### src/rtl/sd_server_pkg.sv
// Shared types and constants for the SD sector server: sector geometry and the
// transfer state machine encoding.
package sd_server_pkg;

  localparam int SECTOR_BYTES = 512;
  localparam int IDX_W        = 9;

  typedef enum logic [2:0] {
    IDLE,
    RD_REQ,
    RD_WAIT,
    RD_PUT,
    WR_ADDR,
    WR_REQ,
    WR_WAIT,
    DONE
  } sd_srv_state_t;

endpackage

### src/rtl/sd_sector_server.sv
// Moves one 512-byte sector between the virtual SD card buffer and the
// SDRAM-resident disk image, one byte per memory access.
module sd_sector_server
  import sd_server_pkg::*;
#(
  parameter int                MEM_AW    = 23,
  parameter logic [MEM_AW-1:0] BASE_ADDR = 23'h400000,
  parameter logic [31:0]       MAX_LBA   = 32'd8191
) (
  input  logic              clk_sys,
  input  logic              reset,
  input  logic [31:0]       sd_lba,
  input  logic              sd_rd,
  input  logic              sd_wr,
  output logic              sd_ack,
  output logic [8:0]        sd_buff_addr,
  output logic [7:0]        sd_buff_dout,
  input  logic [7:0]        sd_buff_din,
  output logic              sd_buff_wr,
  output logic [MEM_AW-1:0] mem_addr,
  output logic [7:0]        mem_dout,
  input  logic [7:0]        mem_din,
  output logic              mem_rd,
  output logic              mem_we,
  input  logic              mem_ready
);

  sd_srv_state_t    state_q;
  logic             rdSync_q, rdPrev_q, wrSync_q, wrPrev_q;
  logic [31:0]      lba_q;
  logic [IDX_W-1:0] idx_q;
  logic             inRange_q;
  logic             ack_q;
  logic [7:0]       buffDout_q;
  logic             buffWr_q;
  logic [7:0]       memDout_q;
  logic             memRd_q, memWe_q;

  logic              rdEdge, wrEdge, lbaOk, lastByte;
  logic [MEM_AW-1:0] addrSum;

  assign rdEdge   = rdSync_q & ~rdPrev_q;
  assign wrEdge   = wrSync_q & ~wrPrev_q;
  assign lbaOk    = (sd_lba <= MAX_LBA);
  assign lastByte = (idx_q == IDX_W'(SECTOR_BYTES - 1));
  assign addrSum  = BASE_ADDR + MEM_AW'({lba_q, idx_q});

  // The address bus is held at zero outside a transfer so reset leaves every output low.
  assign mem_addr     = ack_q ? addrSum : '0;
  assign sd_ack       = ack_q;
  assign sd_buff_addr = idx_q;
  assign sd_buff_dout = buffDout_q;
  assign sd_buff_wr   = buffWr_q;
  assign mem_dout     = memDout_q;
  assign mem_rd       = memRd_q;
  assign mem_we       = memWe_q;

  always_ff @(posedge clk_sys) begin
    if (reset) begin
      state_q    <= IDLE;
      rdSync_q   <= 1'b0;
      rdPrev_q   <= 1'b0;
      wrSync_q   <= 1'b0;
      wrPrev_q   <= 1'b0;
      lba_q      <= '0;
      idx_q      <= '0;
      inRange_q  <= 1'b0;
      ack_q      <= 1'b0;
      buffDout_q <= '0;
      buffWr_q   <= 1'b0;
      memDout_q  <= '0;
      memRd_q    <= 1'b0;
      memWe_q    <= 1'b0;
    end else begin
      rdSync_q <= sd_rd;
      rdPrev_q <= rdSync_q;
      wrSync_q <= sd_wr;
      wrPrev_q <= wrSync_q;
      memRd_q  <= 1'b0;
      memWe_q  <= 1'b0;
      buffWr_q <= 1'b0;

      case (state_q)
        IDLE: begin
          // A read edge wins over a simultaneous write edge; the write edge is lost.
          if (rdEdge || wrEdge) begin
            lba_q     <= sd_lba;
            idx_q     <= '0;
            inRange_q <= lbaOk;
            ack_q     <= 1'b1;
            if (rdEdge) begin
              memRd_q <= lbaOk;
              state_q <= RD_REQ;
            end else begin
              state_q <= WR_ADDR;
            end
          end
        end
        RD_REQ: begin
          if (inRange_q) begin
            state_q <= RD_WAIT;
          end else begin
            buffDout_q <= 8'h00;
            buffWr_q   <= 1'b1;
            state_q    <= RD_PUT;
          end
        end
        RD_WAIT: begin
          if (mem_ready) begin
            buffDout_q <= mem_din;
            buffWr_q   <= 1'b1;
            state_q    <= RD_PUT;
          end
        end
        RD_PUT: begin
          if (lastByte) begin
            ack_q   <= 1'b0;
            state_q <= DONE;
          end else begin
            idx_q   <= idx_q + 1'b1;
            memRd_q <= inRange_q;
            state_q <= RD_REQ;
          end
        end
        WR_ADDR: begin
          memDout_q <= sd_buff_din;
          memWe_q   <= inRange_q;
          state_q   <= WR_REQ;
        end
        WR_REQ: begin
          if (inRange_q) begin
            state_q <= WR_WAIT;
          end else if (lastByte) begin
            ack_q   <= 1'b0;
            state_q <= DONE;
          end else begin
            idx_q   <= idx_q + 1'b1;
            state_q <= WR_ADDR;
          end
        end
        WR_WAIT: begin
          if (mem_ready) begin
            if (lastByte) begin
              ack_q   <= 1'b0;
              state_q <= DONE;
            end else begin
              idx_q   <= idx_q + 1'b1;
              state_q <= WR_ADDR;
            end
          end
        end
        DONE: begin
          state_q <= IDLE;
        end
        default: begin
          state_q <= IDLE;
        end
      endcase
    end
  end

endmodule

### config.mk
export PLATFORM = ihp-sg13g2
export DESIGN_NAME = sd_sector_server
export DESIGN_NICKNAME = d
export VERILOG_FILES = /design/src/rtl/sd_server_pkg.sv /design/src/rtl/sd_sector_server.sv
export SDC_FILE = /design/constraint.sdc
export NUM_CORES = 1
export LEC_CHECK = 0
export BUFFER_PORTS_ARGS = -buffer_cell sg13g2_buf_4
export CAP_MARGIN = 20
export CORE_MARGIN = 17
export CORE_UTILIZATION = 50
export DETAILED_ROUTE_END_ITERATION = 7
export GPL_TIMING_DRIVEN = 1
export HOLD_SLACK_MARGIN = 0.15
export PLACE_DENSITY = 0.81
export SLEW_MARGIN = 10
export SYNTH_ARGS = -nofsm -noshare
export SYNTH_HDL_FRONTEND = slang
export SYNTH_SLANG_ARGS = --single-unit
### constraint.sdc
create_clock -name clk_sys -period 2.5 [get_ports clk_sys]
set_input_delay 0.5 -clock clk_sys [delete_from_list [all_inputs] [get_ports clk_sys]]
set_output_delay 0.5 -clock clk_sys [all_outputs]
set_load 0.005 [all_outputs]
### ihp-sg13g2_excerpts/config.mk
# Some lines of ihp-sg13g2/config.mk
# A value set with ?= is a default, which the design's own settings replace.
export DONT_USE_CELLS += \
sg13g2_lgcp_1 \
sg13g2_sighold \
sg13g2_slgcp_1 \
sg13g2_dfrbp_2
export CORE_MARGIN ?= 17.5
export PLACE_DENSITY ?= 0.65
export MIN_ROUTING_LAYER    ?= Metal2
export MAX_ROUTING_LAYER    ?= Metal5
### ihp-sg13g2_excerpts/tech.lef
# Some lines of ihp-sg13g2/lef/sg13g2_tech.lef
LAYER Metal2
  TYPE ROUTING ;
  DIRECTION VERTICAL ;
  PITCH 0.48 ;
  WIDTH 0.20 ;
END Metal2
LAYER Metal3
  TYPE ROUTING ;
  DIRECTION HORIZONTAL ;
  PITCH 0.42 ;
  WIDTH 0.20 ;
END Metal3
LAYER Metal4
  TYPE ROUTING ;
  DIRECTION VERTICAL ;
  PITCH 0.48 ;
  WIDTH 0.20 ;
END Metal4
LAYER Metal5
  TYPE ROUTING ;
  DIRECTION HORIZONTAL ;
  PITCH 0.42 ;
  WIDTH 0.20 ;
END Metal5
# Some lines of ihp-sg13g2/lef/sg13g2_stdcell.lef
SITE CoreSite
  CLASS CORE ;
  SIZE 0.48 BY 3.78 ;
END CoreSite
### ihp-sg13g2_excerpts/setRC.tcl
# Some lines of ihp-sg13g2/setRC.tcl
# Resistance in kohm and capacitance in pF, per um of wire. Final timing uses extracted values instead.
set_layer_rc -layer Metal2 -resistance 2.53519E-03 -capacitance 1.69121E-04
set_layer_rc -layer Metal3 -resistance 1.54329E-03 -capacitance 1.82832E-04
set_layer_rc -layer Metal4 -resistance 6.31424E-04 -capacitance 1.66454E-04
set_layer_rc -layer Metal5 -resistance 6.84051E-04 -capacitance 8.57431E-05
set_wire_rc -signal -resistance 2.07259E-03 -capacitance 1.73072E-04
set_wire_rc -clock -resistance 2.48603E-03 -capacitance 1.44812E-04
### ihp-sg13g2_excerpts/cells.lib
/* An excerpt, not the whole library; the values are those that the flow read. It holds, for a
   selection of cell families, the type with the most total area after synthesis of run 1. Some
   cells of the worst setup path after layout of run 1 are included. Some of that path's arcs have
   their delay table, in full. Further tables are examples, with their first few index points only.
   Everything else is left out. */
/* ihp-sg13g2/lib/sg13g2_stdcell_typ_1p20V_25C.lib */
library (sg13g2_stdcell_typ_1p20V_25C) {
  delay_model : table_lookup;
  capacitive_load_unit (1,pf);
  leakage_power_unit : "1pW";
  time_unit : "1ns";
  voltage_unit : "1V";
  input_threshold_pct_fall : 50;
  input_threshold_pct_rise : 50;
  nom_temperature : 25;
  nom_voltage : 1.2;
  output_threshold_pct_fall : 50;
  output_threshold_pct_rise : 50;
  slew_lower_threshold_pct_fall : 20;
  slew_lower_threshold_pct_rise : 20;
  slew_upper_threshold_pct_fall : 80;
  slew_upper_threshold_pct_rise : 80;
  operating_conditions (sg13g2_stdcell_typ_1p20V_25C) {
    process : 1;
    temperature : 25;
    voltage : 1.2;
  }
  lu_table_template (TIMING_DELAY_7x7ds1) {
    variable_1 : input_net_transition;
    variable_2 : total_output_net_capacitance;
  }
  power_lut_template (passive_POWER_7x1ds1) {
    variable_1 : input_transition_time;
  }
  cell (sg13g2_a21oi_1) {
    area : 9.072;
    cell_leakage_power : 114.477;
    pin (Y) {
      direction : "output";
      function : "!((A1*A2)+B1)";
      max_capacitance : 0.3;
    }
    pin (A1) {
      direction : "input";
      capacitance : 0.00301392;
    }
    pin (A2) {
      direction : "input";
      capacitance : 0.00304949;
    }
    pin (B1) {
      direction : "input";
      capacitance : 0.00287829;
    }
  }
  cell (sg13g2_and2_1) {
    area : 9.072;
    cell_leakage_power : 137.61;
    pin (X) {
      direction : "output";
      function : "(A*B)";
      max_capacitance : 0.3;
      timing () {
        related_pin : "A";
        timing_sense : positive_unate;
        timing_type : combinational;
        cell_rise (TIMING_DELAY_7x7ds1) {
          index_1 ("0.0186, 0.0966, 0.174, 0.3294, 0.6408, 1.263, 2.5074");
          index_2 ("0.001, 0.0234, 0.039, 0.0648, 0.108, 0.18, 0.3");
          values ( \
            "0.0662975, 0.135082, 0.178785, 0.250414, 0.370133, 0.569514, 0.901405", \
            "0.0984872, 0.168245, 0.211872, 0.283658, 0.403311, 0.603293, 0.934841", \
            "0.119611, 0.190195, 0.234048, 0.305842, 0.425474, 0.624939, 0.957404", \
            "0.149466, 0.222967, 0.266575, 0.337999, 0.457728, 0.657588, 0.989787", \
            "0.189275, 0.270038, 0.31354, 0.384691, 0.503639, 0.703789, 1.03538", \
            "0.24278, 0.336912, 0.380839, 0.4522, 0.570777, 0.769751, 1.10164", \
            "0.314294, 0.430414, 0.478318, 0.550556, 0.670703, 0.870141, 1.2022" \
          );
        }
      }
    }
    pin (A) {
      direction : "input";
      capacitance : 0.00254256;
    }
    pin (B) {
      direction : "input";
      capacitance : 0.00253612;
    }
  }
  cell (sg13g2_buf_4) {
    area : 14.5152;
    pin (X) {
      direction : "output";
      function : "A";
      max_capacitance : 1.2;
      timing () {
        related_pin : "A";
        timing_sense : positive_unate;
        timing_type : combinational;
        cell_rise (TIMING_DELAY_7x7ds1) {
          index_1 ("0.0186, 0.0966, 0.174, 0.3294, 0.6408, 1.263, 2.5074");
          index_2 ("0.001, 0.0936, 0.156, 0.2592, 0.432, 0.72, 1.2");
          values ( \
            "0.0708627, 0.146472, 0.190494, 0.262318, 0.382614, 0.582578, 0.915767", \
            "0.112562, 0.189354, 0.233147, 0.305124, 0.425221, 0.625319, 0.958699", \
            "0.142069, 0.221334, 0.264958, 0.336668, 0.456993, 0.657009, 0.989728", \
            "0.186016, 0.270647, 0.313167, 0.384914, 0.504516, 0.704125, 1.03711", \
            "0.250398, 0.343617, 0.387176, 0.458528, 0.576566, 0.774763, 1.10751", \
            "0.343592, 0.452729, 0.497676, 0.567669, 0.685707, 0.882699, 1.21466", \
            "0.476174, 0.609273, 0.659483, 0.731131, 0.84833, 1.04444, 1.3752" \
          );
        }
      }
    }
    pin (A) {
      direction : "input";
      capacitance : 0.00370215;
    }
  }
  cell (sg13g2_dfrbpq_1) {
    area : 48.9888;
    cell_leakage_power : 510.516;
    pin (Q) {
      direction : "output";
      function : "IQ";
      max_capacitance : 0.3;
    }
    pin (CLK) {
      direction : "input";
      capacitance : 0.00276968;
      internal_power () {
        rise_power (passive_POWER_7x1ds1) {
          index_1 ("0.0186, 0.0966, 0.174");
          values ( \
            "0.0110468, 0.0106605, 0.0106869" \
          );
        }
      }
    }
    pin (D) {
      direction : "input";
      capacitance : 0.00141962;
    }
    pin (RESET_B) {
      direction : "input";
      capacitance : 0.00508666;
    }
    ff (IQ,IQN) {
      clear : "RESET_B'";
      clocked_on : "CLK";
      next_state : "D";
    }
  }
  cell (sg13g2_nand2_1) {
    area : 7.2576;
    cell_leakage_power : 81.2456;
    pin (Y) {
      direction : "output";
      function : "!(A*B)";
      max_capacitance : 0.3;
    }
    pin (A) {
      direction : "input";
      capacitance : 0.00288593;
    }
    pin (B) {
      direction : "input";
      capacitance : 0.00297812;
    }
  }
  cell (sg13g2_nor2_1) {
    area : 7.2576;
    cell_leakage_power : 82.9235;
    pin (Y) {
      direction : "output";
      function : "!(A+B)";
      max_capacitance : 0.3;
    }
    pin (A) {
      direction : "input";
      capacitance : 0.00304068;
    }
    pin (B) {
      direction : "input";
      capacitance : 0.00291906;
    }
  }
}
* Use of the excerpt's cells after synthesis of run 1
Cells by type:
- dfrbpq_1 | number 51, area 2498.4 µm²
- nand2_1 | number 54, area 391.9 µm²
- a21oi_1 | number 35, area 317.5 µm²
- and2_1 | number 27, area 244.9 µm²
- nor2_1 | number 19, area 137.9 µm²
- buf_4 | number 1, area 14.5 µm²
- other types (26) | number 112, area 1112.1 µm²
- all cells | number 299, area 4717.3 µm²

* Slew, load and delay along the final worst setup path of run 1
With extracted wires. A load is pins plus wire; the timer also models wire resistance, so a delay can differ from the table's value at that load.
Launch: kind reg2out, clock arrival at the launching flip-flop 0.2221 ns
Arc by arc:
- dfrbpq_1 | pins CLK -> Q, edges rise -> rise, input wire delay 0.0000 ns, input transition 0.0483 ns, load capacitance 0.0231 pF, cell delay 0.2351 ns, arrival at the output 0.4572 ns
- buf_1 | pins A -> X, edges rise -> rise, input wire delay 0.0002 ns, input transition 0.1002 ns, load capacitance 0.0311 pF, cell delay 0.1716 ns, arrival at the output 0.6291 ns
- buf_1 | pins A -> X, edges rise -> rise, input wire delay 0.0003 ns, input transition 0.1326 ns, load capacitance 0.0339 pF, cell delay 0.1882 ns, arrival at the output 0.8176 ns
- and2_1 | pins A -> X, edges rise -> rise, input wire delay 0.0007 ns, input transition 0.1441 ns, load capacitance 0.0065 pF, cell delay 0.1288 ns, arrival at the output 0.9471 ns
- buf_4 | pins A -> X, edges rise -> rise, input wire delay 0.0001 ns, input transition 0.0424 ns, load capacitance 0.0138 pF, cell delay 0.0941 ns, arrival at the output 1.0412 ns
At the end point: arrival time 1.0415 ns, required time 2.0000 ns, slack 0.9585 ns

==> flow_summary.json, run 1 <==
{
  "clkLatencyLatePin_ps": 230,
  "rrSetupSlack_ps": 990,
  "synthTopCellsByArea": "dfrbpq_1, nand2_1, a21oi_1",
  "max_slew_margin_pct": 86.6,
  "grt_pass1_vias": 2453,
  "cts_buffer_depth": 2,
  "placed_cell_area_mm2": 0.00654,
  "fill_cells": 457,
  "layout-drive-gt1-share_pct": 25.8,
  "grt_max_degree": 9,
  "num_vias": 2385,
  "r2r-end": "sd_buff_addr[5]$_SDFFE_PP0P_",
  "hpwl_um": 8310,
  "setup_viol": 0,
  "utilization_pct": 73.4,
  "routedWlPerCell_um": 21.7,
  "status": "finished clean",
  "layout_min_cycle_time_ps": 1540,
  "path_common_cell": "buf_1",
  "num_antenna_cells": 0,
  "multiInputGateArea_mm2": 0.00197,
  "hold_buffers": 0,
  "clock-sinks": 51,
  "worst-r2r-cell-count": 7,
  "hp-class": "flop to flop",
  "ios": 105,
  "synth_warnings": 1,
  "nets": 512,
  "ys_ff_latch": 51,
  "grt_pass1_wl_um": 15900,
  "hold_depth": 1,
  "critPathBufInv": 3,
  "core_mm2": 0.00912,
  "avgViaCountPerCell": 5.16,
  "io_buffers": 104,
  "antenna_found_initial": 0,
  "fanout_violations": 0,
  "ys_seq_area_share_pct": 53.0,
  "chipHeight_um": 131,
  "dieArea_mm2": 0.0172,
  "grt_usage_pct": 8.13,
  "rsz0062_at_grt": "no",
  "hold_ws_ps": 292,
  "clkTransAtPathRegs_ps": 50,
  "cp.arrival_ps": 1040,
  "worst_path_dominant_cell_family": "buffers and inverters",
  "ant_nets": 0,
  "tap_cells": 0,
  "synth.cell_area_mm2": 0.00472,
  "synth_area_leader_cell": "dfrbpq_1",
  "overflow": 0,
  "leakage_uw": 0.192,
  "drv_slew": 0,
  "cts_resized": 0,
  "clock.fmax_mhz": 649,
  "fin_setup_tns_ps": 0,
  "postCtsSetupBuffers": 0,
  "cts_root_buffer": "buf_4",
  "htree_levels": 3,
  "die_w_um": 131,
  "max_stage_delay_ps": 240,
  "floorplan.initialDensity_pct": 51.7,
  "cts_tree": "built",
  "worst-path-max-fanout": 8,
  "hp-start": "wrSync_q$_SDFF_PP0_",
  "synthCells": 299,
  "cp-end-kind": "primary output",
  "final_area_mm2": 0.00670,
  "max-cap-violations": 0,
  "register_area_mm2": 0.00250,
  "drc": 0,
  "synth_top_area_share_pct": 53.0,
  "first_pass_iters": 4,
  "crit_path_cell_trace": "buf_1 -> buf_1 -> and2_1 -> buf_4",
  "required_ps": 2000,
  "skew_ps": 8.61,
  "numCtsBuffers": 9,
  "fin_crit_sh_pct": 61.7,
  "holdPathEnd": "wrPrev_q$_SDFF_PP0_",
  "drt_iter0_markers": 109,
  "worstSetupPathType": "flop to primary output",
  "area_growth_syn_to_layout_pct": 41.9,
  "ir_worst_vdd_v": 0.00424,
  "synth_cell_types": 32,
  "place.gp.congestion": 0.504,
  "drt-total-wl_um": 10000,
  "critPathLaunchType": "flop",
  "p_per_area_mw_per_mm2": 329,
  "slowest_stage": "dfrbpq_1",
  "hold_viol_final": 0,
  "num_rows": 25,
  "avgSynthCellArea_um2": 15.8,
  "tightestPinTransition_ps": 337,
  "worstReg2RegStart": "state_q[1]$_SDFFE_PP0P_"
}
==> kinds of logic after synthesis <==
kind of cell	Yosys count	synth area share (%)
xor+xnor	1	0.308
flops	51	53.0
other cells	1	0.154
buf+inv	34	5.15
simple gates	146	26.8
compound gates	65	14.3
mux	1	0.385
==> synthesized netlist by cell type <==
cell,number
nor3_1,4
or4_2,1
mux2_1,1
a21oi_2,1
a21oi_1,35
nor4_1,5
buf_4,1
nand3_1,12
nand2b_1,3
buf_1,17
inv_1,11
nor2b_2,1
dfrbpq_1,51
xnor2_1,1
o21ai_1,8
nor2_1,19
nor4_2,1
or3_2,1
nor3_2,1
tiehi,1
and3_1,2
nand4_1,4
or2_1,1
nand3b_1,2
a21o_1,12
a221oi_1,5
a22oi_1,4
or3_1,1
buf_2,5
nand2_1,54
and2_1,27
nor2b_1,7
==> cells in the final DEF (no fill, tap or decap), types with 2 or more instances in the layout <==
| master | synthesis | final |
|---|---|---|
| o21ai_1 | 8 | 8 |
| nor2_1 | 19 | 19 |
| nor3_1 | 4 | 4 |
| nand3_1 | 12 | 12 |
| inv_1 | 11 | 16 |
| nor4_1 | 5 | 5 |
| buf_4 | 1 | 113 |
| and3_1 | 2 | 2 |
| dfrbpq_1 | 51 | 51 |
| nand2b_1 | 3 | 3 |
| and2_1 | 27 | 27 |
| nor2b_1 | 7 | 7 |
| nand3b_1 | 2 | 2 |
| buf_1 | 17 | 18 |
| a22oi_1 | 4 | 4 |
| a21oi_1 | 35 | 35 |
| a221oi_1 | 5 | 5 |
| nand2_1 | 54 | 54 |
| tiehi | 1 | 51 |
| nand4_1 | 4 | 4 |
| a21o_1 | 12 | 12 |
==> layer usage <==
layer,vias up,wire (um),track usage [%]
Metal1,1319,-,-
Metal2,1024,5910,23.3
Metal3,42,3850,10.9
Metal4,0,265,0
Metal5,-,0,0
==> sequential cells by signal (all words and copies together) (netlist names) <==
| name | count |
|---|---|
| inRange_q | 1 |
| lba_q | 14 |
| mem_dout | 8 |
| mem_rd | 1 |
| mem_we | 1 |
| rdPrev_q | 1 |
| rdSync_q | 1 |
| sd_ack | 1 |
| sd_buff_addr | 9 |
| sd_buff_dout | 8 |
| sd_buff_wr | 1 |
| state_q | 3 |
| wrPrev_q | 1 |
| wrSync_q | 1 |
==> per-stage QoR <==
stage / setup slack, ps / cells / total power (uW)
CTS: 923 / 462 / 2210
global route: 820 / 462 / 2320
finish: 958 / 462 / 2200
detailed placement: 945 / 448 / 1900
floorplan: 1260 / 349 / 1670
global placement: 995 / 448 / 1880
==> worst reg2reg max path, stage delays in order (launching register included) <==
cell	delay, ps
dfrbpq_1	250
buf_1	160
nor2_1	150
o21ai_1	110
a221oi_1	270
buf_1	220
nand3_1	120
a21oi_1	100
==> report_power, final <==
group	switching, uW	internal, uW
clock network	180	139
registers	54.5	1260
logic	319	248
total	553	1650
==> worst max-delay path by stage <==
stage                                        end                start  slack (ps)  cells past startpoint
finish                              mem_addr[13]  sd_ack$_SDFFE_PP0P_         960                      4
global route                        mem_addr[13]  sd_ack$_SDFFE_PP0P_         820                      4
floorplan           sd_buff_addr[6]$_SDFFE_PP0P_            mem_ready        1260                      5
CTS                                 mem_addr[13]  sd_ack$_SDFFE_PP0P_         920                      4
global placement    sd_buff_addr[6]$_SDFFE_PP0P_            mem_ready         990                      6
detailed placement  sd_buff_addr[5]$_SDFFE_PP0P_            mem_ready         950                      6
==> final cells by class <==
type,count,area share [%]
Timing Repair Buffer,122,24.5
Tie cell,51,5.53
Inverter,11,0.894
Clock buffer,9,1.95
Multi-Input combinational cell,213,29.4
Clock inverter,5,0.407
Sequential cell,51,37.3
Note: power is estimated with default switching activity, not from simulation.
==> run 2, diff against run 1 <==
Settings changed: CORE_UTILIZATION 50 to 46, PLACE_DENSITY 0.81 to 0.78.
Clock period 2.5 ns to 1.4 ns, I/O delays scaled along.
==> run 2 against run 1 <==
Non-clock buffer count is 8 higher. Routed wire length is 5.1% higher. Total power is 80% higher. Setup slack worse by 870 ps. Cell area is 0.89% higher. Core utilization is 5.2 points lower. Sequential share of layout area is 0.33 points lower. Critical path type is now flop to flop. Largest power group unchanged.
==> flow_summary.json, run 2 (synthesis results as in run 1) <==
{
  "status": "finished clean",
  "rsz0062_at_grt": "no",
  "worst-r2r-cell-count": 6,
  "tightestPinTransition_ps": 351,
  "top_register": "lba_q",
  "worst-path-max-fanout": 8,
  "nets": 520,
  "clock.fmax_mhz": 762,
  "num_rows": 26,
  "cp.arrival_ps": 1430,
  "p_per_area_mw_per_mm2": 589,
  "ant_nets": 0,
  "layout_commonest_cell": "buf_4",
  "ir_worst_vdd_v": 0.0128,
  "cp.depth": 6,
  "cp-end-kind": "flop",
  "drt-total-wl_um": 10500,
  "fin_setup_tns_ps": 0,
  "leakage_uw": 0.241,
  "clock-sinks": 51,
  "layout_min_cycle_time_ps": 1310,
  "chipHeight_um": 135,
  "fill_cells": 497,
  "drc": 0,
  "cts_resized": 0,
  "grt_usage_pct": 8.00,
  "drt_iter0_markers": 147,
  "numCtsBuffers": 9,
  "area_growth_syn_to_layout_pct": 43.2,
  "die_w_um": 135,
  "htree_levels": 3,
  "grt_pass1_wl_um": 16300,
  "slowest_stage": "nor4_2",
  "cts_tree": "built",
  "cts_buffer_depth": 2,
  "hp-class": "primary input to flop",
  "ios": 105,
  "rrSetupSlack_ps": 90,
  "largest_reg_flops": 14,
  "dieArea_mm2": 0.0183,
  "place.gp.congestion": 0.470,
  "io_buffers": 104,
  "num_antenna_cells": 0,
  "postCtsSetupBuffers": 0,
  "first_pass_iters": 4,
  "worstReg2RegStart": "state_q[1]$_SDFFE_PP0P_",
  "path_common_cell": "buf_1",
  "hpwl_um": 8840,
  "fin_crit_sh_pct": 93.7,
  "crit_start": "state_q[1]$_SDFFE_PP0P_",
  "worstSetupPathType": "flop to flop",
  "layout_common_cells": "buf_4, nand2_1, dfrbpq_1, tiehi, a21oi_1",
  "skew_ps": 3.55,
  "max_stage_delay_ps": 320,
  "clkTransAtPathRegs_ps": 50,
  "setup_viol": 0,
  "clkLatencyLatePin_ps": 230,
  "grt_max_degree": 9,
  "tap_cells": 0,
  "hold_viol_final": 0,
  "max_slew_margin_pct": 86.0,
  "core_mm2": 0.00991,
  "drv_slew": 0,
  "fanout_violations": 0,
  "grt_pass1_vias": 2494,
  "r2r-end": "sd_buff_dout[5]$_SDFFE_PP0P_",
  "cts_root_buffer": "buf_4",
  "overflow": 0,
  "endpoint": "sd_buff_dout[5]$_SDFFE_PP0P_",
  "hold_buffers": 0,
  "max-cap-violations": 0,
  "antenna_found_initial": 0,
  "fin_cells": 470,
  "num_vias": 2511,
  "routedWlPerCell_um": 22.4,
  "layout-drive-gt1-share_pct": 25.5,
  "critPathBufInv": 3,
  "floorplan.initialDensity_pct": 47.6,
  "placed_cells": 456,
  "worst_path_dominant_cell_family": "simple AND/OR/NAND/NOR gates",
  "avgViaCountPerCell": 5.34,
  "critPathLaunchType": "flop",
  "crit_path_cell_trace": "buf_1 -> buf_1 -> inv_1 -> nor4_2 -> and2_1 -> a21o_1",
  "required_ps": 1520
}
==> run 2: cell count changes in the layout (fill, tap and decap cells not counted) <==
cell / delta
buf_1: +7
buf_2: +1
==> run 2: power by group <==
part	switching [uW]	internal, uW
logic	593	464
clock network	325	248
registers	90.2	2260
total	1010	2970
==> run 2: how the worst min path moves through the flow <==
stage	startpoint	end	slack, ps	depth (start not counted)
after floorplan	wrSync_q$_SDFF_PP0_	wrPrev_q$_SDFF_PP0_	270	1
after global placement	wrSync_q$_SDFF_PP0_	wrPrev_q$_SDFF_PP0_	270	1
after detailed placement	wrSync_q$_SDFF_PP0_	wrPrev_q$_SDFF_PP0_	280	1
after CTS	sd_wr	wrSync_q$_SDFF_PP0_	180	2
after global routing	sd_wr	wrSync_q$_SDFF_PP0_	160	2
final	sd_wr	wrSync_q$_SDFF_PP0_	190	2
==> run 2: worst register-to-register path: stages, from the launching register on <==
cell	delay (ps)
dfrbpq_1	230
buf_1	140
buf_1	170
inv_1	100
nor4_2	320
and2_1	170
a21o_1	80
==> run 2: per-stage QoR <==
stage	total power, uW	instance area, um2	hold slack, ps	setup WS, ps	util [%]
final	3980	6760	193	87.8	68.2
after global routing	4180	6760	163	7.15	68.2
after CTS	4000	6760	182	74.7	68.2
after detailed placement	3430	6600	280	106	66.6
after global placement	3390	6600	274	132	66.6
after floorplan	2980	5080	265	319	-
==> run 2: layer usage <==
metal / wire (um) / share of wire [%] / global-route usage (%)
Metal5: 28 / 0.27 / 0
Metal4: 346 / 3.3 / 0
Metal3: 3910 / 37 / 10.7
Metal2: 6240 / 59 / 22.8
==> run 2: cell type report <==
class | instances | area [um2] | share of cell area [%]
clock buffer | 9 | 131 | 1.93
timing repair buffer | 130 | 1700 | 25.2
multi-input combinational | 213 | 1970 | 29.1
sequential | 51 | 2500 | 37.0
clock inverter | 5 | 27.2 | 0.403
inverter | 11 | 59.9 | 0.886
tie | 51 | 370 | 5.48
